The PDK used here is ASAP7 with modified .lib files: the timing, capacitance and power values were changed, while the .lef, .gds and wire RC files are unchanged. All results below are for the modified .lib, and differ from what the original PDK gives.

`src/rtl/keyboard_ascii_fifo_pkg.sv`:
```
// Shared scan-code / ASCII constants and the pipeline bundle for the
// keyboard-to-ASCII consumer stage.
package keyboard_ascii_fifo_pkg;

  localparam logic [7:0] SC_LSHIFT = 8'h12;
  localparam logic [7:0] SC_RSHIFT = 8'h59;
  localparam logic [7:0] SC_CAPS   = 8'h58;
  localparam logic [7:0] SC_BREAK  = 8'hF0;
  localparam logic [7:0] SC_EXT    = 8'hE0;

  localparam logic [7:0] SC_SPACE  = 8'h29;
  localparam logic [7:0] SC_ENTER  = 8'h5A;
  localparam logic [7:0] SC_BKSP   = 8'h66;
  localparam logic [7:0] SC_TAB    = 8'h0D;
  localparam logic [7:0] SC_ESC    = 8'h76;

  localparam logic [7:0] ASC_NUL   = 8'h00;
  localparam logic [7:0] ASC_SPACE = 8'h20;
  localparam logic [7:0] ASC_CR    = 8'h0D;
  localparam logic [7:0] ASC_BS    = 8'h08;
  localparam logic [7:0] ASC_TAB   = 8'h09;
  localparam logic [7:0] ASC_ESC   = 8'h1B;

  typedef struct packed {
    logic       push;
    logic [7:0] ch;
  } kb_pipe_t;

  function automatic logic is_modifier(input logic [7:0] c);
    return (c == SC_LSHIFT) || (c == SC_RSHIFT) || (c == SC_CAPS);
  endfunction

endpackage

```
`src/rtl/keyboard_ascii_fifo_rom.sv`:
```
// Scan set 2 (US layout) make code to ASCII; 8'h00 means unmapped.
module ps2_ascii_rom
  import keyboard_ascii_fifo_pkg::*;
(
  input  logic [7:0] i_code,
  input  logic       i_shift,
  input  logic       i_caps,
  output logic [7:0] o_ascii
);

  logic [7:0] w_lo;
  logic [7:0] w_hi;
  logic       w_alpha;

  always_comb begin
    w_lo    = ASC_NUL;
    w_hi    = ASC_NUL;
    w_alpha = 1'b0;
    case (i_code)
      8'h1C: {w_alpha, w_lo} = {1'b1, "a"};
      8'h32: {w_alpha, w_lo} = {1'b1, "b"};
      8'h21: {w_alpha, w_lo} = {1'b1, "c"};
      8'h23: {w_alpha, w_lo} = {1'b1, "d"};
      8'h24: {w_alpha, w_lo} = {1'b1, "e"};
      8'h2B: {w_alpha, w_lo} = {1'b1, "f"};
      8'h34: {w_alpha, w_lo} = {1'b1, "g"};
      8'h33: {w_alpha, w_lo} = {1'b1, "h"};
      8'h43: {w_alpha, w_lo} = {1'b1, "i"};
      8'h3B: {w_alpha, w_lo} = {1'b1, "j"};
      8'h42: {w_alpha, w_lo} = {1'b1, "k"};
      8'h4B: {w_alpha, w_lo} = {1'b1, "l"};
      8'h3A: {w_alpha, w_lo} = {1'b1, "m"};
      8'h31: {w_alpha, w_lo} = {1'b1, "n"};
      8'h44: {w_alpha, w_lo} = {1'b1, "o"};
      8'h4D: {w_alpha, w_lo} = {1'b1, "p"};
      8'h15: {w_alpha, w_lo} = {1'b1, "q"};
      8'h2D: {w_alpha, w_lo} = {1'b1, "r"};
      8'h1B: {w_alpha, w_lo} = {1'b1, "s"};
      8'h2C: {w_alpha, w_lo} = {1'b1, "t"};
      8'h3C: {w_alpha, w_lo} = {1'b1, "u"};
      8'h2A: {w_alpha, w_lo} = {1'b1, "v"};
      8'h1D: {w_alpha, w_lo} = {1'b1, "w"};
      8'h22: {w_alpha, w_lo} = {1'b1, "x"};
      8'h35: {w_alpha, w_lo} = {1'b1, "y"};
      8'h1A: {w_alpha, w_lo} = {1'b1, "z"};
      8'h16: {w_lo, w_hi} = {"1", "!"};
      8'h1E: {w_lo, w_hi} = {"2", "@"};
      8'h26: {w_lo, w_hi} = {"3", "#"};
      8'h25: {w_lo, w_hi} = {"4", "$"};
      8'h2E: {w_lo, w_hi} = {"5", "%"};
      8'h36: {w_lo, w_hi} = {"6", "^"};
      8'h3D: {w_lo, w_hi} = {"7", "&"};
      8'h3E: {w_lo, w_hi} = {"8", "*"};
      8'h46: {w_lo, w_hi} = {"9", "("};
      8'h45: {w_lo, w_hi} = {"0", ")"};
      8'h4E: {w_lo, w_hi} = {"-", "_"};
      8'h55: {w_lo, w_hi} = {"=", "+"};
      8'h41: {w_lo, w_hi} = {",", "<"};
      8'h49: {w_lo, w_hi} = {".", ">"};
      8'h4A: {w_lo, w_hi} = {"/", "?"};
      8'h4C: {w_lo, w_hi} = {";", ":"};
      8'h52: {w_lo, w_hi} = {8'h27, 8'h22};
      SC_SPACE: {w_lo, w_hi} = {ASC_SPACE, ASC_SPACE};
      SC_ENTER: {w_lo, w_hi} = {ASC_CR, ASC_CR};
      SC_BKSP:  {w_lo, w_hi} = {ASC_BS, ASC_BS};
      SC_TAB:   {w_lo, w_hi} = {ASC_TAB, ASC_TAB};
      SC_ESC:   {w_lo, w_hi} = {ASC_ESC, ASC_ESC};
      default: ;
    endcase
    // letters: caps inverts the shift sense; other glyphs follow shift only
    if (w_alpha) begin
      w_hi = w_lo ^ 8'h20;
      o_ascii = (i_shift ^ i_caps) ? w_hi : w_lo;
    end else begin
      o_ascii = i_shift ? w_hi : w_lo;
    end
  end

endmodule

```
`src/rtl/keyboard_ascii_fifo.sv`:
```
// Key event detect, shift/caps tracking, one-stage translate pipeline
// and a first-word-fall-through character FIFO for the CPU port.
module keyboard_ascii_fifo
  import keyboard_ascii_fifo_pkg::*;
#(
  parameter int DEPTH_LOG2 = 4
) (
  input  logic       clk,
  input  logic       rst,
  input  logic [7:0] keycode,
  input  logic       is_break,
  input  logic       pop,
  output logic [7:0] ascii,
  output logic       valid,
  output logic       full,
  output logic       overflow,
  output logic       shift_on,
  output logic       caps_on
);

  localparam int DEPTH = 1 << DEPTH_LOG2;
  localparam logic [DEPTH_LOG2:0] LP_FULL = {1'b1, {DEPTH_LOG2{1'b0}}};

  logic [8:0]            w_ev;
  logic [8:0]            r_prev;
  logic                  w_event;
  logic                  w_mod;
  logic [7:0]            w_rom_ch;
  logic                  r_shl;
  logic                  r_shr;
  logic                  r_caps;
  kb_pipe_t              r_pipe;

  logic [7:0]            r_mem [DEPTH];
  logic [DEPTH_LOG2-1:0] r_wp;
  logic [DEPTH_LOG2-1:0] r_rp;
  logic [DEPTH_LOG2:0]   r_cnt;
  logic                  r_ovf;
  logic                  w_full;
  logic                  w_empty;
  logic                  w_rd;
  logic                  w_wr;

  assign w_ev    = {is_break, keycode};
  assign w_event = (w_ev != r_prev) && (keycode != 8'h00);
  assign w_mod   = is_modifier(keycode);

  assign shift_on = r_shl | r_shr;
  assign caps_on  = r_caps;

  ps2_ascii_rom u_rom (
    .i_code  (keycode),
    .i_shift (shift_on),
    .i_caps  (r_caps),
    .o_ascii (w_rom_ch)
  );

  // reset captures the held driver output so it is not a fresh event
  always_ff @(posedge clk) begin
    if (rst) begin
      r_prev <= w_ev;
      r_shl  <= 1'b0;
      r_shr  <= 1'b0;
      r_caps <= 1'b0;
      r_pipe <= '0;
    end else begin
      r_prev      <= w_ev;
      r_pipe.ch   <= w_rom_ch;
      r_pipe.push <= w_event && !is_break && !w_mod
                     && (w_rom_ch != ASC_NUL);
      if (w_event) begin
        unique case (1'b1)
          (keycode == SC_LSHIFT): r_shl <= !is_break;
          (keycode == SC_RSHIFT): r_shr <= !is_break;
          (keycode == SC_CAPS):   if (!is_break) r_caps <= !r_caps;
          default: ;
        endcase
      end
    end
  end

  assign w_full  = (r_cnt == LP_FULL);
  assign w_empty = (r_cnt == '0);
  assign w_rd    = pop && !w_empty;
  assign w_wr    = r_pipe.push && (!w_full || w_rd);

  always_ff @(posedge clk) begin
    if (rst) begin
      r_wp  <= '0;
      r_rp  <= '0;
      r_cnt <= '0;
      r_ovf <= 1'b0;
    end else begin
      if (w_wr) r_wp <= r_wp + 1'b1;
      if (w_rd) r_rp <= r_rp + 1'b1;
      if (r_pipe.push && !w_wr) r_ovf <= 1'b1;
      case ({w_wr, w_rd})
        2'b10:   r_cnt <= r_cnt + 1'b1;
        2'b01:   r_cnt <= r_cnt - 1'b1;
        default: ;
      endcase
    end
  end

  always_ff @(posedge clk) begin
    if (w_wr) r_mem[r_wp] <= r_pipe.ch;
  end

  assign ascii    = w_empty ? 8'h00 : r_mem[r_rp];
  assign valid    = !w_empty;
  assign full     = w_full;
  assign overflow = r_ovf;

endmodule

```
`config.mk`:
```
export PLATFORM = asap7
export DESIGN_NAME = keyboard_ascii_fifo
export DESIGN_NICKNAME = d
export VERILOG_FILES = /design/src/rtl/keyboard_ascii_fifo_pkg.sv /design/src/rtl/keyboard_ascii_fifo_rom.sv /design/src/rtl/keyboard_ascii_fifo.sv
export SDC_FILE = /design/constraint.sdc
export NUM_CORES = 1
export LEC_CHECK = 0
export ABC_AREA = 1
export ABC_CLOCK_PERIOD_IN_PS = 380
export BC_NLDM_LIB_FILES = /design/modified/asap7sc7p5t_AO_RVT_FF_nldm_211120.lib /design/modified/asap7sc7p5t_INVBUF_RVT_FF_nldm_220122.lib /design/modified/asap7sc7p5t_OA_RVT_FF_nldm_211120.lib /design/modified/asap7sc7p5t_SIMPLE_RVT_FF_nldm_211120.lib /design/modified/asap7sc7p5t_SEQ_RVT_FF_nldm_220123.lib
export BUFFER_PORTS_ARGS = -buffer_cell BUFx2_ASAP7_75t_R
export CAP_MARGIN = 20
export CORE_MARGIN = 3
export CORE_UTILIZATION = 65
export CORNER = BC
export CTS_BUF_LIST = BUFx8_ASAP7_75t_R
export DETAILED_ROUTE_END_ITERATION = 12
export PLACE_DENSITY = 0.94
export SLEW_MARGIN = 10
export SYNTH_ARGS = -nofsm -noshare
export SYNTH_HDL_FRONTEND = slang
export SYNTH_SLANG_ARGS = --single-unit
```
`constraint.sdc`:
```
# times in ps, capacitances in fF
create_clock -name clk -period 380 [get_ports clk]
set_clock_uncertainty 10 [all_clocks]
set_input_delay 76 -clock clk [delete_from_list [all_inputs] [get_ports clk]]
set_output_delay 76 -clock clk [all_outputs]
set_load 5 [all_outputs]
```
`asap7_excerpts/config.mk`:
```
# Some lines of asap7/config.mk
# A value set with ?= is a default, which the design's own settings replace.
export DONT_USE_CELLS          = *x1p*_ASAP7* *xp*_ASAP7*
export DONT_USE_CELLS          += SDF* ICG*
export IO_PLACER_H             ?= M4
export IO_PLACER_V             ?= M5
export MIN_ROUTING_LAYER       ?= M2
export MIN_CLK_ROUTING_LAYER   ?= M4
export MAX_ROUTING_LAYER       ?= M7
```
`asap7_excerpts/tech.lef`:
```
# Some lines of asap7/lef/asap7_tech_1x_201209.lef
LAYER M1
  TYPE ROUTING ;
  DIRECTION VERTICAL ;
  PITCH 0.036 ;
  WIDTH 0.018 ;
END M1
LAYER M2
  TYPE ROUTING ;
  DIRECTION HORIZONTAL ;
  WIDTH 0.018 ;
  PITCH 0.045 0.036 ;
END M2
LAYER M3
  TYPE ROUTING ;
  DIRECTION VERTICAL ;
  PITCH 0.036 ;
  WIDTH 0.018 ;
END M3
LAYER M4
  TYPE ROUTING ;
  DIRECTION HORIZONTAL ;
  PITCH 0.048 ;
  WIDTH 0.024 ;
END M4
LAYER M5
  TYPE ROUTING ;
  DIRECTION VERTICAL ;
  PITCH 0.048 ;
  WIDTH 0.024 ;
END M5
LAYER M6
  TYPE ROUTING ;
  DIRECTION HORIZONTAL ;
  PITCH 0.064 ;
  WIDTH 0.032 ;
END M6
LAYER M7
  TYPE ROUTING ;
  DIRECTION VERTICAL ;
  PITCH 0.064 ;
  WIDTH 0.032 ;
  TYPE ROUTING ;
  DIRECTION VERTICAL ;
END M7
# Some lines of asap7/lef/asap7sc7p5t_28_R_1x_220121a.lef
SITE asap7sc7p5t
  CLASS CORE ;
  SIZE 0.054 BY 0.270 ;
END asap7sc7p5t
```
`asap7_excerpts/setRC.tcl`:
```
# Some lines of asap7/setRC.tcl
# Resistance in kohm and capacitance in fF, per um of wire. Final timing uses extracted values instead.
set_layer_rc -layer M2 -resistance 4.62311E-02 -capacitance 1.84542E-01
set_layer_rc -layer M3 -resistance 3.63251E-02 -capacitance 1.53955E-01
set_layer_rc -layer M4 -resistance 2.03083E-02 -capacitance 1.89434E-01
set_layer_rc -layer M5 -resistance 1.93005E-02 -capacitance 1.71593E-01
set_layer_rc -layer M6 -resistance 1.18619E-02 -capacitance 1.76146E-01
set_layer_rc -layer M7 -resistance 1.25311E-02 -capacitance 1.47030E-01
set_wire_rc -signal -resistance 3.23151E-02 -capacitance 1.73323E-01
set_wire_rc -clock -resistance 5.13971E-02 -capacitance 1.44549E-01
```
`asap7_excerpts/modified/cells.lib`:
```
/* modified .lib: these are not the original PDK's values */
/* An excerpt, not the whole library; the values are the modified ones that the flow read. It holds,
   for a selection of cell families, the type with the most instances after synthesis of the first
   run. It also covers part of the worst setup path after synthesis of the first run. Some of that
   path's arcs have their delay table, with only the index points near the path's slews and loads.
   Further tables are examples, with their first few index points only. All files have the units and
   conditions of the first. Everything else is left out. */
/* /design/modified/asap7sc7p5t_AO_RVT_FF_nldm_211120.lib (modified) */
library (asap7sc7p5t_AO_RVT_FF_nldm_211120) {
  delay_model : table_lookup;
  capacitive_load_unit (1,ff);
  leakage_power_unit : "1pW";
  time_unit : "1ps";
  voltage_unit : "1V";
  input_threshold_pct_fall : 50;
  input_threshold_pct_rise : 50;
  nom_voltage : 0.77;
  output_threshold_pct_fall : 50;
  output_threshold_pct_rise : 50;
  slew_lower_threshold_pct_fall : 10;
  slew_lower_threshold_pct_rise : 10;
  slew_upper_threshold_pct_fall : 90;
  slew_upper_threshold_pct_rise : 90;
  lu_table_template (delay_template_7x7_x1) {
    variable_1 : input_net_transition;
    variable_2 : total_output_net_capacitance;
  }
  cell (AO21x1_ASAP7_75t_R) {
    area : 0.08748;
    leakage_power () {
      value : 56.5904;
    }
    pin (Y) {
      direction : output;
      function : "(A1 * A2) + (B)";
    }
    pin (A1) {
      direction : input;
      capacitance : 0.434006;
    }
    pin (A2) {
      direction : input;
      capacitance : 0.443921;
    }
    pin (B) {
      direction : input;
      capacitance : 0.444124;
    }
  }
  cell (AOI21x1_ASAP7_75t_R) {
    area : 0.11664;
    pin (Y) {
      direction : output;
      function : "(!A1 * !B) + (!A2 * !B)";
      timing () {
        related_pin : "A1";
        timing_sense : negative_unate;
        timing_type : combinational;
        cell_rise (delay_template_7x7_x1) {
          index_1 ("5, 10");
          index_2 ("1.44, 2.88, 5.76");
          values ( \
            "6.55449, 9.31925, 14.7136", \
            "7.3503, 10.1437, 15.5694" \
          );
        }
      }
    }
    pin (A1) {
      direction : input;
      capacitance : 0.867853;
    }
    pin (A2) {
      direction : input;
      capacitance : 0.762839;
    }
    pin (B) {
      direction : input;
      capacitance : 0.869134;
    }
  }
}
/* /design/modified/asap7sc7p5t_INVBUF_RVT_FF_nldm_220122.lib (modified) */
library (asap7sc7p5t_INVBUF_RVT_FF_nldm_211120) {
  lu_table_template (delay_template_7x7_x1) {
    variable_1 : input_net_transition;
    variable_2 : total_output_net_capacitance;
  }
  cell (BUFx2_ASAP7_75t_R) {
    area : 0.0729;
    leakage_power () {
      value : 100.895;
    }
    pin (Y) {
      direction : output;
      function : "A";
      timing () {
        related_pin : "A";
        timing_sense : positive_unate;
        timing_type : combinational;
        cell_rise (delay_template_7x7_x1) {
          index_1 ("10, 20");
          index_2 ("2.88, 5.76");
          values ( \
            "13.6792, 17.0441", \
            "15.9082, 19.2646" \
          );
        }
        cell_fall (delay_template_7x7_x1) {
          index_1 ("5, 10, 20, 40");
          index_2 ("1.44, 2.88, 5.76");
          values ( \
            "10.984, 12.7965, 15.9252", \
            "12.3271, 14.141, 17.2457", \
            "14.8901, 16.7111, 19.818", \
            "18.7887, 20.7159, 23.9287" \
          );
        }
      }
    }
    pin (A) {
      direction : input;
      capacitance : 0.41547;
    }
  }
  cell (INVx1_ASAP7_75t_R) {
    area : 0.04374;
    leakage_power () {
      value : 34.247;
    }
    pin (Y) {
      direction : output;
      function : "!A";
      timing () {
        related_pin : "A";
        timing_sense : negative_unate;
        timing_type : combinational;
        cell_fall (delay_template_7x7_x1) {
          index_1 ("10, 20");
          index_2 ("0.72, 1.44, 2.88");
          values ( \
            "4.55103, 6.11127, 8.75467", \
            "5.72988, 7.82335, 11.0564" \
          );
        }
      }
    }
    pin (A) {
      direction : input;
      capacitance : 0.64953;
    }
  }
}
/* /design/modified/asap7sc7p5t_OA_RVT_FF_nldm_211120.lib (modified) */
library (asap7sc7p5t_OA_RVT_FF_nldm_211120) {
  lu_table_template (delay_template_7x7_x1) {
    variable_1 : input_net_transition;
    variable_2 : total_output_net_capacitance;
  }
  power_lut_template (power_template_7x7_x1) {
    variable_1 : input_transition_time;
    variable_2 : total_output_net_capacitance;
  }
  cell (OAI21x1_ASAP7_75t_R) {
    area : 0.11664;
    leakage_power () {
      value : 108.974;
    }
    pin (Y) {
      direction : output;
      function : "(!A1 * !A2) + (!B)";
      timing () {
        related_pin : "A2";
        timing_sense : negative_unate;
        timing_type : combinational;
        cell_fall (delay_template_7x7_x1) {
          index_1 ("5, 10");
          index_2 ("0.72, 1.44, 2.88");
          values ( \
            "3.25457, 4.0414, 5.58392", \
            "3.73114, 4.57013, 6.12081" \
          );
        }
      }
      internal_power () {
        related_pin : "B";
        when : "(!A1 * A2)";
        rise_power (power_template_7x7_x1) {
          index_1 ("5, 10");
          index_2 ("0.72, 1.44, 2.88");
          values ( \
            "0.694913, 0.70835, 0.727038", \
            "0.678815, 0.686923, 0.704055" \
          );
        }
      }
    }
    pin (A1) {
      direction : input;
      capacitance : 1.0905;
    }
    pin (A2) {
      direction : input;
      capacitance : 0.94945;
    }
    pin (B) {
      direction : input;
      capacitance : 1.21342;
    }
  }
}
/* /design/modified/asap7sc7p5t_SIMPLE_RVT_FF_nldm_211120.lib (modified) */
library (asap7sc7p5t_SIMPLE_RVT_FF_nldm_250407) {
  lu_table_template (delay_template_7x7) {
    variable_1 : input_net_transition;
    variable_2 : total_output_net_capacitance;
  }
  power_lut_template (power_template_7x7) {
    variable_1 : input_transition_time;
    variable_2 : total_output_net_capacitance;
  }
  cell (AND3x1_ASAP7_75t_R) {
    area : 0.08748;
    cell_leakage_power : 54.81;
    leakage_power () {
      value : 54.81;
    }
    pin (Y) {
      direction : output;
      function : "(A * B * C)";
      timing () {
        related_pin : "C";
        timing_sense : positive_unate;
        timing_type : combinational;
        cell_rise (delay_template_7x7) {
          index_1 ("5, 10");
          index_2 ("0.72, 1.44");
          values ( \
            "12.6795, 14.6072", \
            "13.175, 15.0992" \
          );
        }
      }
    }
    pin (A) {
      direction : input;
      capacitance : 0.503058;
    }
    pin (B) {
      direction : input;
      capacitance : 0.471584;
    }
    pin (C) {
      direction : input;
      capacitance : 0.496971;
    }
  }
  cell (FAx1_ASAP7_75t_R) {
    area : 0.20412;
    cell_leakage_power : 184.696;
    leakage_power () {
      value : 184.696;
    }
    pin (CON) {
      direction : output;
      function : "(!A * !B) + (!A * !CI) + (!B * !CI)";
      timing () {
        related_pin : "A";
        timing_sense : negative_unate;
        timing_type : combinational;
        cell_rise (delay_template_7x7) {
          index_1 ("5, 10, 20");
          index_2 ("0.72, 1.44");
          values ( \
            "9.83227, 12.4782", \
            "10.7803, 13.4351", \
            "12.5145, 15.1691" \
          );
        }
      }
    }
    pin (SN) {
      direction : output;
      function : "(A * B * !CI) + (A * !B * CI) + (!A * B * CI) + (!A * !B * !CI)";
    }
    pin (A) {
      direction : input;
      capacitance : 2.04328;
    }
    pin (B) {
      direction : input;
      capacitance : 2.24198;
    }
    pin (CI) {
      direction : input;
      capacitance : 1.65129;
    }
  }
  cell (NAND2x1_ASAP7_75t_R) {
    area : 0.08748;
    cell_leakage_power : 46.0044;
    leakage_power () {
      value : 46.0044;
    }
    pin (Y) {
      direction : output;
      function : "(!A) + (!B)";
      timing () {
        related_pin : "A";
        timing_sense : negative_unate;
        timing_type : combinational;
        cell_rise (delay_template_7x7) {
          index_1 ("5, 10");
          index_2 ("0.72, 1.44, 2.88");
          values ( \
            "4.34277, 5.46403, 7.64361", \
            "5.26063, 6.38859, 8.58301" \
          );
        }
      }
      internal_power () {
        related_pin : "B";
        rise_power (power_template_7x7) {
          index_1 ("5, 10, 20");
          index_2 ("0.72, 1.44");
          values ( \
            "0.230503, 0.252014", \
            "0.210232, 0.228896", \
            "0.203066, 0.214231" \
          );
        }
      }
    }
    pin (A) {
      direction : input;
      capacitance : 1.00345;
    }
    pin (B) {
      direction : input;
      capacitance : 1.00491;
    }
  }
  cell (NOR2x1_ASAP7_75t_R) {
    area : 0.08748;
    cell_leakage_power : 52.2951;
    leakage_power () {
      value : 52.2951;
    }
    pin (Y) {
      direction : output;
      function : "(!A * !B)";
      timing () {
        related_pin : "A";
        timing_sense : negative_unate;
        timing_type : combinational;
        cell_rise (delay_template_7x7) {
          index_1 ("5, 10");
          index_2 ("0.72, 1.44");
          values ( \
            "4.53052, 5.7919", \
            "5.3443, 6.64594" \
          );
        }
      }
    }
    pin (A) {
      direction : input;
      capacitance : 0.827974;
    }
    pin (B) {
      direction : input;
      capacitance : 0.839184;
    }
  }
  cell (OR2x2_ASAP7_75t_R) {
    area : 0.08748;
    cell_leakage_power : 126.023;
    leakage_power () {
      value : 126.023;
    }
    pin (Y) {
      direction : output;
      function : "(A) + (B)";
      timing () {
        related_pin : "A";
        timing_sense : positive_unate;
        timing_type : combinational;
        cell_rise (delay_template_7x7) {
          index_1 ("5, 10, 20");
          index_2 ("1.44, 2.88, 5.76");
          values ( \
            "11.1413, 12.9784, 16.2171", \
            "12.3586, 14.191, 17.4357", \
            "14.653, 16.4853, 19.7214" \
          );
        }
      }
    }
    pin (A) {
      direction : input;
      capacitance : 0.419107;
    }
    pin (B) {
      direction : input;
      capacitance : 0.417591;
    }
  }
  cell (TIELOx1_ASAP7_75t_R) {
    area : 0.04374;
    cell_leakage_power : 1.46794;
    leakage_power () {
      value : 1.46794;
    }
    pin (L) {
      direction : output;
      function : "0";
    }
  }
  cell (XNOR2x2_ASAP7_75t_R) {
    area : 0.16038;
    cell_leakage_power : 120.405;
    leakage_power () {
      value : 120.405;
    }
    pin (Y) {
      direction : output;
      function : "(A * B) + (!A * !B)";
      timing () {
        related_pin : "A";
        timing_sense : non_unate;
        timing_type : combinational;
        cell_rise (delay_template_7x7) {
          index_1 ("5, 10");
          index_2 ("1.44, 2.88, 5.76");
          values ( \
            "19.0765, 21.1625, 24.9076", \
            "20.1394, 22.2304, 25.9718" \
          );
        }
      }
    }
    pin (A) {
      direction : input;
      capacitance : 0.757568;
    }
    pin (B) {
      direction : input;
      capacitance : 0.710038;
    }
  }
}
/* /design/modified/asap7sc7p5t_SEQ_RVT_FF_nldm_220123.lib (modified) */
library (asap7sc7p5t_SEQ_RVT_FF_nldm_220123) {
  lu_table_template (delay_template_7x7) {
    variable_1 : input_net_transition;
    variable_2 : total_output_net_capacitance;
  }
  power_lut_template (passive_power_template_7x1) {
    variable_1 : input_transition_time;
  }
  cell (DFFHQNx1_ASAP7_75t_R) {
    area : 0.2916;
    leakage_power () {
      value : 195.907;
    }
    pin (QN) {
      direction : output;
      function : "IQN";
      timing () {
        related_pin : "CLK";
        timing_sense : non_unate;
        timing_type : rising_edge;
        cell_rise (delay_template_7x7) {
          index_1 ("5, 10");
          index_2 ("0.72, 1.44");
          values ( \
            "33.7549, 37.0862", \
            "35.3278, 38.6193" \
          );
        }
      }
    }
    pin (CLK) {
      direction : input;
      capacitance : 0.381067;
      internal_power () {
        when : "(!D * !QN)";
        fall_power (passive_power_template_7x1) {
          index_1 ("5, 10");
          values ( \
            "1.08031, 1.07159" \
          );
        }
      }
    }
    pin (D) {
      direction : input;
      capacitance : 0.453585;
    }
    ff (IQN,IQNN) {
      clocked_on : "CLK";
      next_state : "!D";
    }
  }
}
```
# results with the modified .lib
* The excerpt's cells in the synthesized netlist of the first run
** Instances and area
- NAND2x1 :: count 180, total area 15.746 µm²
- OAI21x1 :: count 157, total area 18.312 µm²
- DFFHQNx1 :: count 150, total area 43.740 µm²
- INVx1 :: count 150, total area 6.561 µm²
- NOR2x1 :: count 116, total area 10.148 µm²
- AO21x1 :: count 53, total area 4.636 µm²
- BUFx2 :: count 45, total area 3.280 µm²
- AOI21x1 :: count 23, total area 2.683 µm²
- AND3x1 :: count 23, total area 2.012 µm²
- OR2x2 :: count 6, total area 0.525 µm²
- XNOR2x2 :: count 5, total area 0.802 µm²
- FAx1 :: count 2, total area 0.408 µm²
- TIELOx1 :: count 1, total area 0.044 µm²
- types not in the excerpt (22) :: count 207, total area 25.690 µm²
- total :: count 1118, total area 134.588 µm²

* Worst setup path after synthesis of the first run, arc by arc
No wires, ideal clock.
** Launch
- Path type :: flip-flop to output port
- Launch clock arrival :: 0.0 ps
** Arcs
- DFFHQNx1 :: pins CLK->QN, edge in and out rise->rise, input slew 0.0 ps, load 0.42 fF, arc delay 30.8 ps, output arrival 30.8 ps
- BUFx2 :: pins A->Y, edge in and out rise->rise, input slew 10.6 ps, load 4.59 fF, arc delay 15.8 ps, output arrival 46.6 ps
- INVx1 :: pins A->Y, edge in and out rise->fall, input slew 13.6 ps, load 1.66 fF, arc delay 7.2 ps, output arrival 53.7 ps
- BUFx2 :: pins A->Y, edge in and out fall->fall, input slew 8.8 ps, load 5.18 fF, arc delay 16.3 ps, output arrival 70.0 ps
- BUFx2 :: pins A->Y, edge in and out fall->fall, input slew 13.0 ps, load 4.82 fF, arc delay 17.0 ps, output arrival 87.1 ps
- OA21x2 :: pins A1->Y, edge in and out fall->fall, input slew 12.4 ps, load 1.21 fF, arc delay 9.6 ps, output arrival 96.7 ps
- OAI21x1 :: pins B->Y, edge in and out fall->rise, input slew 4.0 ps, load 0.50 fF, arc delay 2.1 ps, output arrival 98.8 ps
- AND3x1 :: pins C->Y, edge in and out rise->rise, input slew 6.5 ps, load 0.95 fF, arc delay 13.4 ps, output arrival 112.3 ps
- OAI21x1 :: pins A2->Y, edge in and out rise->fall, input slew 7.9 ps, load 0.87 fF, arc delay 3.7 ps, output arrival 116.0 ps
- AOI21x1 :: pins A1->Y, edge in and out fall->rise, input slew 6.8 ps, load 5.00 fF, arc delay 13.6 ps, output arrival 129.5 ps
** End of the path
- Arrival :: 129.5 ps
- Required time :: 294.0 ps
- Path slack :: 164.5 ps

# results with the modified .lib
==> results.json, run 1 <==
{
  "cts_buffers": 17,
  "highest_layer": "M5",
  "cp_slowest_stage_delay_ps": 36,
  "powerDensity_nw_per_um2": 15800,
  "p_sw_w": 0.000530,
  "cp_num_buf_inv": 3,
  "syn_inst": 1118,
  "ys_warn_count": 1,
  "wl_m3_mm": 1.28,
  "drive_above_1_share_pct": 17.9,
  "rows": 52,
  "synth_nets": 1132,
  "cap_violations": 0,
  "grt_max_degree": 55,
  "ctsHtreeMaxLevel": 4,
  "clk_path_buf_depth": 2,
  "ir_drop_v": 0.00670,
  "synth_area_leaders": "DFFHQNx1 32%, OAI21x1 14%, NAND2x1 12%, NOR2x1 7.5%, OA21x2 7.5%",
  "clkPwrFrac_pct": 25.1,
  "slew_violations": 0,
  "hold_path.class": "reg2reg",
  "detail_route.wl_per_cell_um": 2.00,
  "final.setup.tns_ps": 0,
  "finalSetupViolCount": 0,
  "critPathTopFamily": "buffers and inverters",
  "dp_cells": 1180,
  "drt_iter0_drc": 158,
  "clkLatencyLatePin_ps": 36,
  "ys_seq_area_share_pct": 32.5,
  "post-cts-setup-buffers": 0,
  "wirelength_mm": 2.42,
  "mappedNetlistArea_um2": 135,
  "route.m4.wl_um": 270,
  "stdcell_count": 1212,
  "place.gp.congestion": 0.561,
  "fill_cells": 943,
  "fin_crit_sh_pct": 78.0,
  "clk_pin_slew_worst_paths_ps": 11,
  "ys_ff_latch": 150,
  "die-area_um2": 416,
  "overflow": 0,
  "p_comb_share_pct": 28.4,
  "cp-start-kind": "flip-flop",
  "p_total_w": 0.00217,
  "status": "finished, final reports clean",
  "wl_m2_um": 843,
  "crit_path_cell_trace": "INVx1, BUFx3, OA21x2, OAI21x1, AND3x1, OA21x2, OA21x2, BUFx2",
  "port_buffers": 23,
  "die_h_um": 20.4,
  "grt_first_pass_wirelength_mm": 3.93,
  "start_util_pct": 66.7,
  "hpwlAfterDp_mm": 1.79,
  "worstMarginPinSlew_ps": 125,
  "area_growth_pct": 1.69,
  "max_freq_mhz": 3370,
  "critPathKind": "reg2out",
  "rsz0062_at_grt": "no",
  "slowest_stage": "DFFHQNx1",
  "synth_largest_area_cell": "DFFHQNx1",
  "p_leak_nw": 93.8,
  "nNetsFinal": 1109,
  "crit_path_max_fanout": 44,
  "cts_tree": "built",
  "fin_util_pct": 67.9,
  "fin_area_um2": 137,
  "via_count": 8644,
  "drt_pass1_iterations": 4,
  "endpoint_kind": "output port",
  "fp.dieW_um": 20.4,
  "seqPwrFrac_pct": 46.5,
  "cts-resized-gates": 0,
  "placed_cell_area_um2": 133,
  "grt_pass1_vias": 8103,
  "p_int_w": 0.00164,
  "cts.sinks": 150,
  "antenna_left": 0,
  "root_buffer": "BUFx8",
  "avgViaCountPerCell": 7.13,
  "syn_avg_cell_area_um2": 0.120,
  "drc_errors": 0,
  "crit_required_ps": 294,
  "num_io_pins": 25,
  "grt.total_usage_pct": 7.19,
  "arrival_ps": 210,
  "synth_top_area_share_pct": 32.5,
  "hold_buffers": 0,
  "swShare_pct": 24.4,
  "slew_headroom_pct": 60.8,
  "hold_viol": 0,
  "core_area_um2": 202,
  "cpMostUsedCell": "OA21x2",
  "ys_types": 35,
  "min_period_ps": 296,
  "diodes": 0
}
## registers in the layout, summed over array words and instances, names as in the netlist, named ones only
register and flops:
r_shl 1, caps_on 1, r_shr 1, r_rp 4
overflow 1, r_pipe 8, r_wp 4, r_cnt 5
r_prev 9, r_mem 112
## cells by family after synthesis
group	share of synthesized area [%]
compound gates	28.0
buf+inv	10.4
xor+xnor	0.953
flops	32.5
other cells	0.0325
fa+ha+maj	0.303
simple gates	27.8
## Yosys cell counts
cell,instances
BUFx4f,5
BUFx2,45
NOR2x2,6
XNOR2x2,5
NAND2x1,180
NAND2x2,4
AND2x2,5
OR4x1,5
OA211x2,2
INVx2,7
AO32x1,2
TIELOx1,1
NOR2x1,116
OR3x1,1
OAI22x1,6
BUFx12f,7
INVx1,150
AOI21x1,23
OAI21x1,157
OA21x2,99
NAND3x1,20
BUFx3,7
NOR3x1,17
OR2x2,6
XOR2x2,3
INVx4,2
AND3x1,23
FAx1,2
BUFx6f,4
AO21x1,53
AOI211x1,1
AOI22x1,1
DFFHQNx1,150
NAND3x2,2
AO31x2,1
## layer usage
layer  GRT usage (%)  vias to the layer above
M1                 -                     3517
M2              15.5                     4649
M3              15.4                      453
M4              2.63                       25
M5              1.13                        0
M6                 0                        0
M7                 0                        -
## final timing paths
path	from	endpoint	slack (ps)	cells after the start
hold / removal	r_mem[0][0]$_DFFE_PP_	r_mem[0][0]$_DFFE_PP_	20	1
hold reg to reg	r_mem[0][0]$_DFFE_PP_	r_mem[0][0]$_DFFE_PP_	20	1
setup / recovery	flip-flop	ascii[3]	84	8
setup reg to reg	r_cnt[1]$_SDFFE_PP0P_	r_mem[11][2]$_DFFE_PP_	187	8
## area by class of cell
| type | count | area (µm²) | area share [%] |
|---|---|---|---|
| Sequential cell | 150 | 43.7 | 32.0 |
| Inverter | 159 | 7.14 | 5.22 |
| Tap cell | 104 | 3.03 | 2.22 |
| Clock inverter | 14 | 1.05 | 0.767 |
| Clock buffer | 18 | 3.15 | 2.30 |
| Tie cell | 1 | 0.0437 | 0.0320 |
| Timing Repair Buffer | 26 | 1.94 | 1.42 |
| Multi-Input combinational cell | 740 | 76.8 | 56.1 |
## stage by stage
| step | hold slack (ps) | setup WS (ps) |
|---|---|---|
| after floorplan | 18.5 | 164 |
| after global placement | 19.5 | 136 |
| after detailed placement | 19.8 | 131 |
| after CTS | 20.1 | 90.9 |
| after global routing | 20.7 | 81.2 |
| final | 19.9 | 83.6 |
## layout by cell type, fill, tap and decap left out, drive strengths merged, types with 17 or more instances in the layout
cell / n
AND3: 23
AO21: 53
AOI21: 23
BUF: 44
DFFHQN: 150
INV: 173
NAND2: 184
NAND3: 22
NOR2: 122
NOR3: 17
OA21: 99
OAI21: 157
## power by group through the flow
stage	combinational [W]	sequential [W]	clock (W)
3_3_place_gp	0.000611	0.00103	0
5_1_grt	0.000641	0.00101	0.000561
2_1_floorplan	0.000570	0.00102	0
3_5_place_dp	0.000617	0.00103	0
6_report	0.000616	0.00101	0.000544
4_1_cts	0.000618	0.00101	0.000545
Power figures use the tool's default switching activity.
==> run 2: changes to the inputs <==
--- a/config.mk
+++ b/config.mk
@@ -6,16 +6,16 @@
 export NUM_CORES = 1
 export LEC_CHECK = 0
 export ABC_AREA = 1
-export ABC_CLOCK_PERIOD_IN_PS = 380
+export ABC_CLOCK_PERIOD_IN_PS = 260
 export BC_NLDM_LIB_FILES = /design/modified/asap7sc7p5t_AO_RVT_FF_nldm_211120.lib /design/modified/asap7sc7p5t_INVBUF_RVT_FF_nldm_220122.lib /design/modified/asap7sc7p5t_OA_RVT_FF_nldm_211120.lib /design/modified/asap7sc7p5t_SIMPLE_RVT_FF_nldm_211120.lib /design/modified/asap7sc7p5t_SEQ_RVT_FF_nldm_220123.lib
 export BUFFER_PORTS_ARGS = -buffer_cell BUFx2_ASAP7_75t_R
 export CAP_MARGIN = 20
 export CORE_MARGIN = 3
-export CORE_UTILIZATION = 65
+export CORE_UTILIZATION = 58
 export CORNER = BC
 export CTS_BUF_LIST = BUFx8_ASAP7_75t_R
 export DETAILED_ROUTE_END_ITERATION = 12
-export PLACE_DENSITY = 0.94
+export PLACE_DENSITY = 0.89
 export SLEW_MARGIN = 10
 export SYNTH_ARGS = -nofsm -noshare
 export SYNTH_HDL_FRONTEND = slang
==> constraint.sdc (replaced) <==
# times in ps, capacitances in fF
create_clock -name clk -period 260 [get_ports clk]
set_clock_uncertainty 10 [all_clocks]
set_input_delay 52 -clock clk [delete_from_list [all_inputs] [get_ports clk]]
set_output_delay 52 -clock clk [all_outputs]
set_load 5 [all_outputs]
# results with the modified .lib
==> run 2 against run 1 <==
Against the previous run: the run now ends with setup timing unresolved; design area rose by 1.1%; core utilization fell by 6.5 points; critical path depth fell by 1; die area rose by 8.5%; non-clock buffer count rose by 9; via count rose by 1.4%; clock power rose by 57%; critical endpoint is now ascii[4]; sequential power rose by 45%; flip-flop and latch count did not move; clock-buffer cell count rose by 2; hold slack got worse by 13 ps; critical path type unchanged.
==> results.json, run 2 (same netlist as run 1, synthesis figures left out) <==
{
  "largest_reg_flops": 112,
  "hold_path_end": "r_prev[8]$_DFF_P_",
  "hold_path.class": "in2reg",
  "cp-start-kind": "flip-flop",
  "reg_top3": "r_mem (112), r_prev (9), r_pipe (8)",
  "area_growth_pct": 2.76,
  "dp_cells": 1195,
  "timing.rr.start": "r_cnt[1]$_SDFFE_PP0P_",
  "via_count": 8765,
  "cap_violations": 0,
  "rows": 55,
  "fin_crit_sh_pct": 100,
  "regMostFlops": "r_mem",
  "min_period_ps": 260,
  "avgViaCountPerCell": 7.14,
  "slew_violations": 0,
  "grt_max_degree": 55,
  "core_area_um2": 225,
  "drive_above_1_share_pct": 18.7,
  "place.gp.congestion": 0.561,
  "start_util_pct": 59.7,
  "powerDensity_nw_per_um2": 23500,
  "grt_first_pass_wirelength_mm": 4.07,
  "diodes": 0,
  "p_leak_nw": 95.9,
  "crit_path_max_fanout": 54,
  "crit_required_ps": 198,
  "root_buffer": "BUFx8",
  "cts_tree": "built",
  "slew_headroom_pct": 63.2,
  "nNetsFinal": 1118,
  "cts.sinks": 150,
  "clkLatencyLatePin_ps": 36,
  "seqPwrFrac_pct": 44.9,
  "die-area_um2": 451,
  "ctsHtreeMaxLevel": 4,
  "wirelength_mm": 2.54,
  "cts_buffers": 17,
  "grt_pass1_vias": 8144,
  "hold_buffers": 0,
  "arrival_ps": 198,
  "final_cell_mix": "180 x NAND2x1, 157 x OAI21x1, 150 x INVx1, 150 x DFFHQNx1, 116 x NOR2x1",
  "ir_drop_v": 0.0144,
  "finalSetupViolCount": 1,
  "overflow": 0,
  "max_freq_mhz": 3840,
  "whs_ps": 7.27,
  "final_common_cell": "NAND2x1",
  "clkPwrFrac_pct": 26.3,
  "drt_pass1_iterations": 4,
  "clk_pin_slew_worst_paths_ps": 10,
  "worstMarginPinSlew_ps": 118,
  "final.setup.tns_ps": -0.270,
  "drc_errors": 0,
  "swShare_pct": 24.1,
  "clk_path_buf_depth": 2,
  "stdcell_count": 1227,
  "p_total_w": 0.00325,
  "status": "finished, violations left",
  "hold_depth": 1,
  "die_h_um": 21.2,
  "fill_cells": 1069,
  "reg2reg_depth": 8,
  "drt_iter0_drc": 172,
  "violations": "setup timing",
  "grt.total_usage_pct": 6.78,
  "p_sw_w": 0.000784,
  "reg2reg_slack_ps": 70,
  "r2r-end": "r_mem[11][3]$_DFFE_PP_",
  "port_buffers": 23,
  "endpoint_kind": "output port",
  "antenna_left": 0,
  "final.setup.worst_slack_ps": -0.270,
  "critPathKind": "reg2out",
  "num_io_pins": 25,
  "p_comb_share_pct": 28.8,
  "hold_viol": 0,
  "hpwlAfterDp_mm": 1.89,
  "fp.dieW_um": 21.2,
  "detail_route.wl_per_cell_um": 2.07,
  "p_int_w": 0.00246,
  "rsz0062_at_grt": "no",
  "holdCritStartpoint": "is_break"
}
## run 2: changes by cell type in the layout (fill, tap and decap cells not counted)
cell / delta
BUFx4: +1
BUFx6f: +3
INVx1: -2
INVx4: +1
BUFx8: +2
INVx2: -1
BUFx3: +5
## run 2: cell type report
| cell class | count | area (µm²) | area share (%) |
|---|---|---|---|
| clock buffer | 20 | 3.50 | 2.53 |
| clock inverter | 12 | 0.977 | 0.706 |
| inverter | 159 | 7.16 | 5.18 |
| multi-input combinational | 740 | 76.8 | 55.5 |
| sequential | 150 | 43.7 | 31.6 |
| tap | 110 | 3.21 | 2.32 |
| tie | 1 | 0.0437 | 0.0316 |
| timing repair buffer | 35 | 2.92 | 2.11 |
## run 2: per-stage QoR
step | util, % | worst slack (ps) | cell area, µm²
2_1_floorplan | - | 68.5 | 135
3_3_place_gp | 59.4 | 51.1 | 134
3_5_place_dp | 59.4 | 50.9 | 134
4_1_cts | 61.4 | 10.8 | 138
5_1_grt | 61.4 | 2.84 | 138
6_report | 61.4 | -0.270 | 138
## run 2: timing repair
| action | 4_1_cts | 5_1_grt |
|---|---|---|
| setup endpoints to repair | 0 | 7 |
| resized for setup | 0 | 2 |
| setup buffers | 0 | 0 |
| endpoints found under the hold margin | 0 | 0 |
## run 2: worst max-delay path by stage
stage,start,end,slack (ps),depth (start not counted)
global route,flip-flop,ascii[5],3,7
finish,flip-flop,ascii[4],-0.3,7
floorplan,flip-flop,ascii[5],68,9
CTS,flip-flop,ascii[6],11,8
global placement,flip-flop,ascii[1],51,7
detailed placement,flip-flop,ascii[6],51,8
## run 2: critical path: stages (launching register included)
cell and delay [ps]:
DFFHQNx1 36, BUFx4 27, AO21x1 21, AO21x1 11
AND3x1 8, OA21x2 8, OA21x2 8, BUFx2 14
## run 2: power groups by stage
| stage | clock [W] | combinational (W) | sequential (W) |
|---|---|---|---|
| after floorplan | 0 | 0.000833 | 0.00149 |
| after global placement | 0 | 0.000922 | 0.00150 |
| after detailed placement | 0 | 0.000933 | 0.00150 |
| after CTS | 0.000855 | 0.000935 | 0.00146 |
| after global routing | 0.000878 | 0.000971 | 0.00146 |
| final | 0.000854 | 0.000935 | 0.00146 |
## run 2: metal layers
layer  share of wire [%]  global-route usage [%]  up-vias  wire [µm]
M2                    36                    14.5     4734        904
M6                     0                       0        0          0
M5                   2.2                    1.38        0         55
M1                     -                       -     3535          -
M4                   8.7                    1.70       48        222
M3                    53                    14.9      448       1360
M7                     0                       0        -          0
==> run 3: changes to the inputs <==
--- a/config.mk
+++ b/config.mk
@@ -6,7 +6,7 @@
 export NUM_CORES = 1
 export LEC_CHECK = 0
 export ABC_AREA = 1
-export ABC_CLOCK_PERIOD_IN_PS = 260
+export ABC_CLOCK_PERIOD_IN_PS = 230
 export BC_NLDM_LIB_FILES = /design/modified/asap7sc7p5t_AO_RVT_FF_nldm_211120.lib /design/modified/asap7sc7p5t_INVBUF_RVT_FF_nldm_220122.lib /design/modified/asap7sc7p5t_OA_RVT_FF_nldm_211120.lib /design/modified/asap7sc7p5t_SIMPLE_RVT_FF_nldm_211120.lib /design/modified/asap7sc7p5t_SEQ_RVT_FF_nldm_220123.lib
 export BUFFER_PORTS_ARGS = -buffer_cell BUFx2_ASAP7_75t_R
 export CAP_MARGIN = 20
==> constraint.sdc (replaced) <==
# times in ps, capacitances in fF
create_clock -name clk -period 230 [get_ports clk]
set_clock_uncertainty 10 [all_clocks]
set_input_delay 46 -clock clk [delete_from_list [all_inputs] [get_ports clk]]
set_output_delay 46 -clock clk [all_outputs]
set_load 5 [all_outputs]
# results with the modified .lib
==> run 3 against run 2 <==
Against the previous run: non-clock buffer count is 11 higher; combinational power is 23% higher; worst setup slack better by 1.6 ps; routed wire length is 0.83% lower; critical path type unchanged; design area is 1.5% higher; die area stayed put; sequential share of layout area is 0.47 points lower; final cell count is 0.90% higher; sequential power is 13% higher; power is 15% higher; first-iteration DRC count is 27% lower; hold slack worse by 4.5 ps; the flow now finishes without violations.
==> results.json, run 3 (same netlist as run 1, synthesis figures left out) <==
{
  "slew_headroom_pct": 79.4,
  "preCtsSetupSlack_ps": 36.2,
  "grt.total_usage_pct": 6.58,
  "ir_drop_v": 0.0151,
  "num_io_pins": 25,
  "fp.dieW_um": 21.2,
  "grt_first_pass_wirelength_mm": 3.93,
  "die_h_um": 21.2,
  "finalSetupViolCount": 0,
  "p_comb_share_pct": 31.0,
  "max_freq_mhz": 4370,
  "clk_pin_slew_worst_paths_ps": 11,
  "nNetsFinal": 1129,
  "hold_depth": 1,
  "fill_cells": 1086,
  "reg_top3": "r_mem (112), r_prev (9), r_pipe (8)",
  "final_cell_mix": "180 x NAND2x1, 157 x OAI21x1, 150 x DFFHQNx1",
  "min_period_ps": 229,
  "cts_buffers": 17,
  "largest_reg_flops": 112,
  "final_common_cell": "NAND2x1",
  "drive_above_1_share_pct": 19.7,
  "ctsHtreeMaxLevel": 4,
  "drt_iter0_drc": 126,
  "grt_pass1_vias": 7954,
  "p_leak_nw": 97.6,
  "rsz0062_at_grt": "yes",
  "root_buffer": "BUFx8",
  "diodes": 0,
  "crit_required_ps": 174,
  "grt_max_degree": 46,
  "status": "finished, final reports clean",
  "p_total_w": 0.00372,
  "regMostFlops": "r_mem",
  "cp-start-kind": "flip-flop",
  "powerDensity_nw_per_um2": 26500,
  "detail_route.wl_per_cell_um": 2.04,
  "core_area_um2": 225,
  "cap_violations": 0,
  "hold_path.class": "in2reg",
  "overflow": 0,
  "reg2reg_depth": 8,
  "slew_violations": 0,
  "clkPwrFrac_pct": 24.6,
  "area_growth_pct": 4.30,
  "swShare_pct": 25.1,
  "cts.sinks": 150,
  "via_count": 8845,
  "antenna_left": 0,
  "cts_tree": "built",
  "rows": 55,
  "worstMarginPinSlew_ps": 66.0,
  "clk_path_buf_depth": 2,
  "drc_errors": 0,
  "hpwlAfterDp_mm": 1.85,
  "port_buffers": 23,
  "endpoint_kind": "output port",
  "p_int_w": 0.00279,
  "die-area_um2": 451,
  "clkLatencyLatePin_ps": 37,
  "crit_path_max_fanout": 16,
  "final.setup.worst_slack_ps": 1.29,
  "start_util_pct": 59.7,
  "fin_crit_sh_pct": 99.4,
  "drt_pass1_iterations": 3,
  "place.gp.congestion": 0.560,
  "wirelength_mm": 2.52,
  "p_sw_w": 0.000933,
  "arrival_ps": 173,
  "seqPwrFrac_pct": 44.4,
  "avgViaCountPerCell": 7.14,
  "critPathKind": "reg2out",
  "hold_viol": 0
}
run 3: cell count changes in the layout (fill, tap and decap cells not counted), moves of 2 or more:
cell	change
BUFx3	+6
CKINVDCx5p33	+4
BUFx8	-3
BUFx10	+2
BUFx4f	+2
BUFx6f	+2
INVx1	-2
INVx4	-2
INVx5	+2
run 3: layout make-up:
| type | count | area, µm² | share of cell area, % |
|---|---|---|---|
| clock buffer | 17 | 2.97 | 2.12 |
| clock inverter | 15 | 2.19 | 1.56 |
| inverter | 159 | 7.19 | 5.12 |
| multi-input combinational | 740 | 76.8 | 54.7 |
| sequential | 150 | 43.7 | 31.2 |
| tap | 110 | 3.21 | 2.29 |
| tie | 1 | 0.0437 | 0.0312 |
| timing repair buffer | 46 | 4.27 | 3.04 |
run 3: routing by layer:
layer	GRT usage [%]	wire (µm)	vias up
M1	-	-	3557
M2	14.5	890	4711
M3	13.9	1320	527
M4	2.01	279	50
M5	1.15	31	0
M6	0	0	0
M7	0	0	-
run 3: critical path, stage by stage, from the launching register on:
cell and delay [ps]:
DFFHQNx1 45, BUFx3 16, INVx3 8, OA21x2 10, OA21x2 8, NOR3x1 6, OA21x2 10, OA21x2 8
BUFx2 14
run 3: through the flow:
step           TNS [ps]  instances  area (µm²)  util (%)  hold WS (ps)
2_1_floorplan         0       1118         135         -          18.5
3_3_place_gp          0       1198         134      59.4          19.2
3_5_place_dp          0       1198         134      59.4          19.6
4_1_cts               0       1234         139      61.9         0.657
5_1_grt           -12.7       1238         140      62.3         0.714
6_report              0       1238         140      62.3          2.72
run 3: path summary, 6_finish.rpt:
check | from | endpoint | slack, ps
worst min-delay path | keycode[4] | r_prev[4]$_DFF_P_ | 3
worst min register to register | r_mem[3][5]$_DFFE_PP_ | r_mem[3][5]$_DFFE_PP_ | 20
worst max-delay path | flip-flop | ascii[2] | 1
worst max register to register | r_cnt[1]$_SDFFE_PP0P_ | r_mem[11][1]$_DFFE_PP_ | 40
run 3: power by group through the flow:
stage          Clock [W]  Combinational, W  Sequential (W)
2_1_floorplan          0          0.000942         0.00168
3_3_place_gp           0           0.00106         0.00169
3_5_place_dp           0           0.00107         0.00169
4_1_cts         0.000918           0.00108         0.00165
5_1_grt         0.000946           0.00120         0.00165
6_report        0.000916           0.00115         0.00165
run 3: timing repair:
item                                    CTS  global route
gates cloned                              0             3
endpoints found under the hold margin     4             0
setup buffers                             0             2
hold buffers                              4             0
endpoints found under the setup margin    6             7
gates resized for setup                   3            21
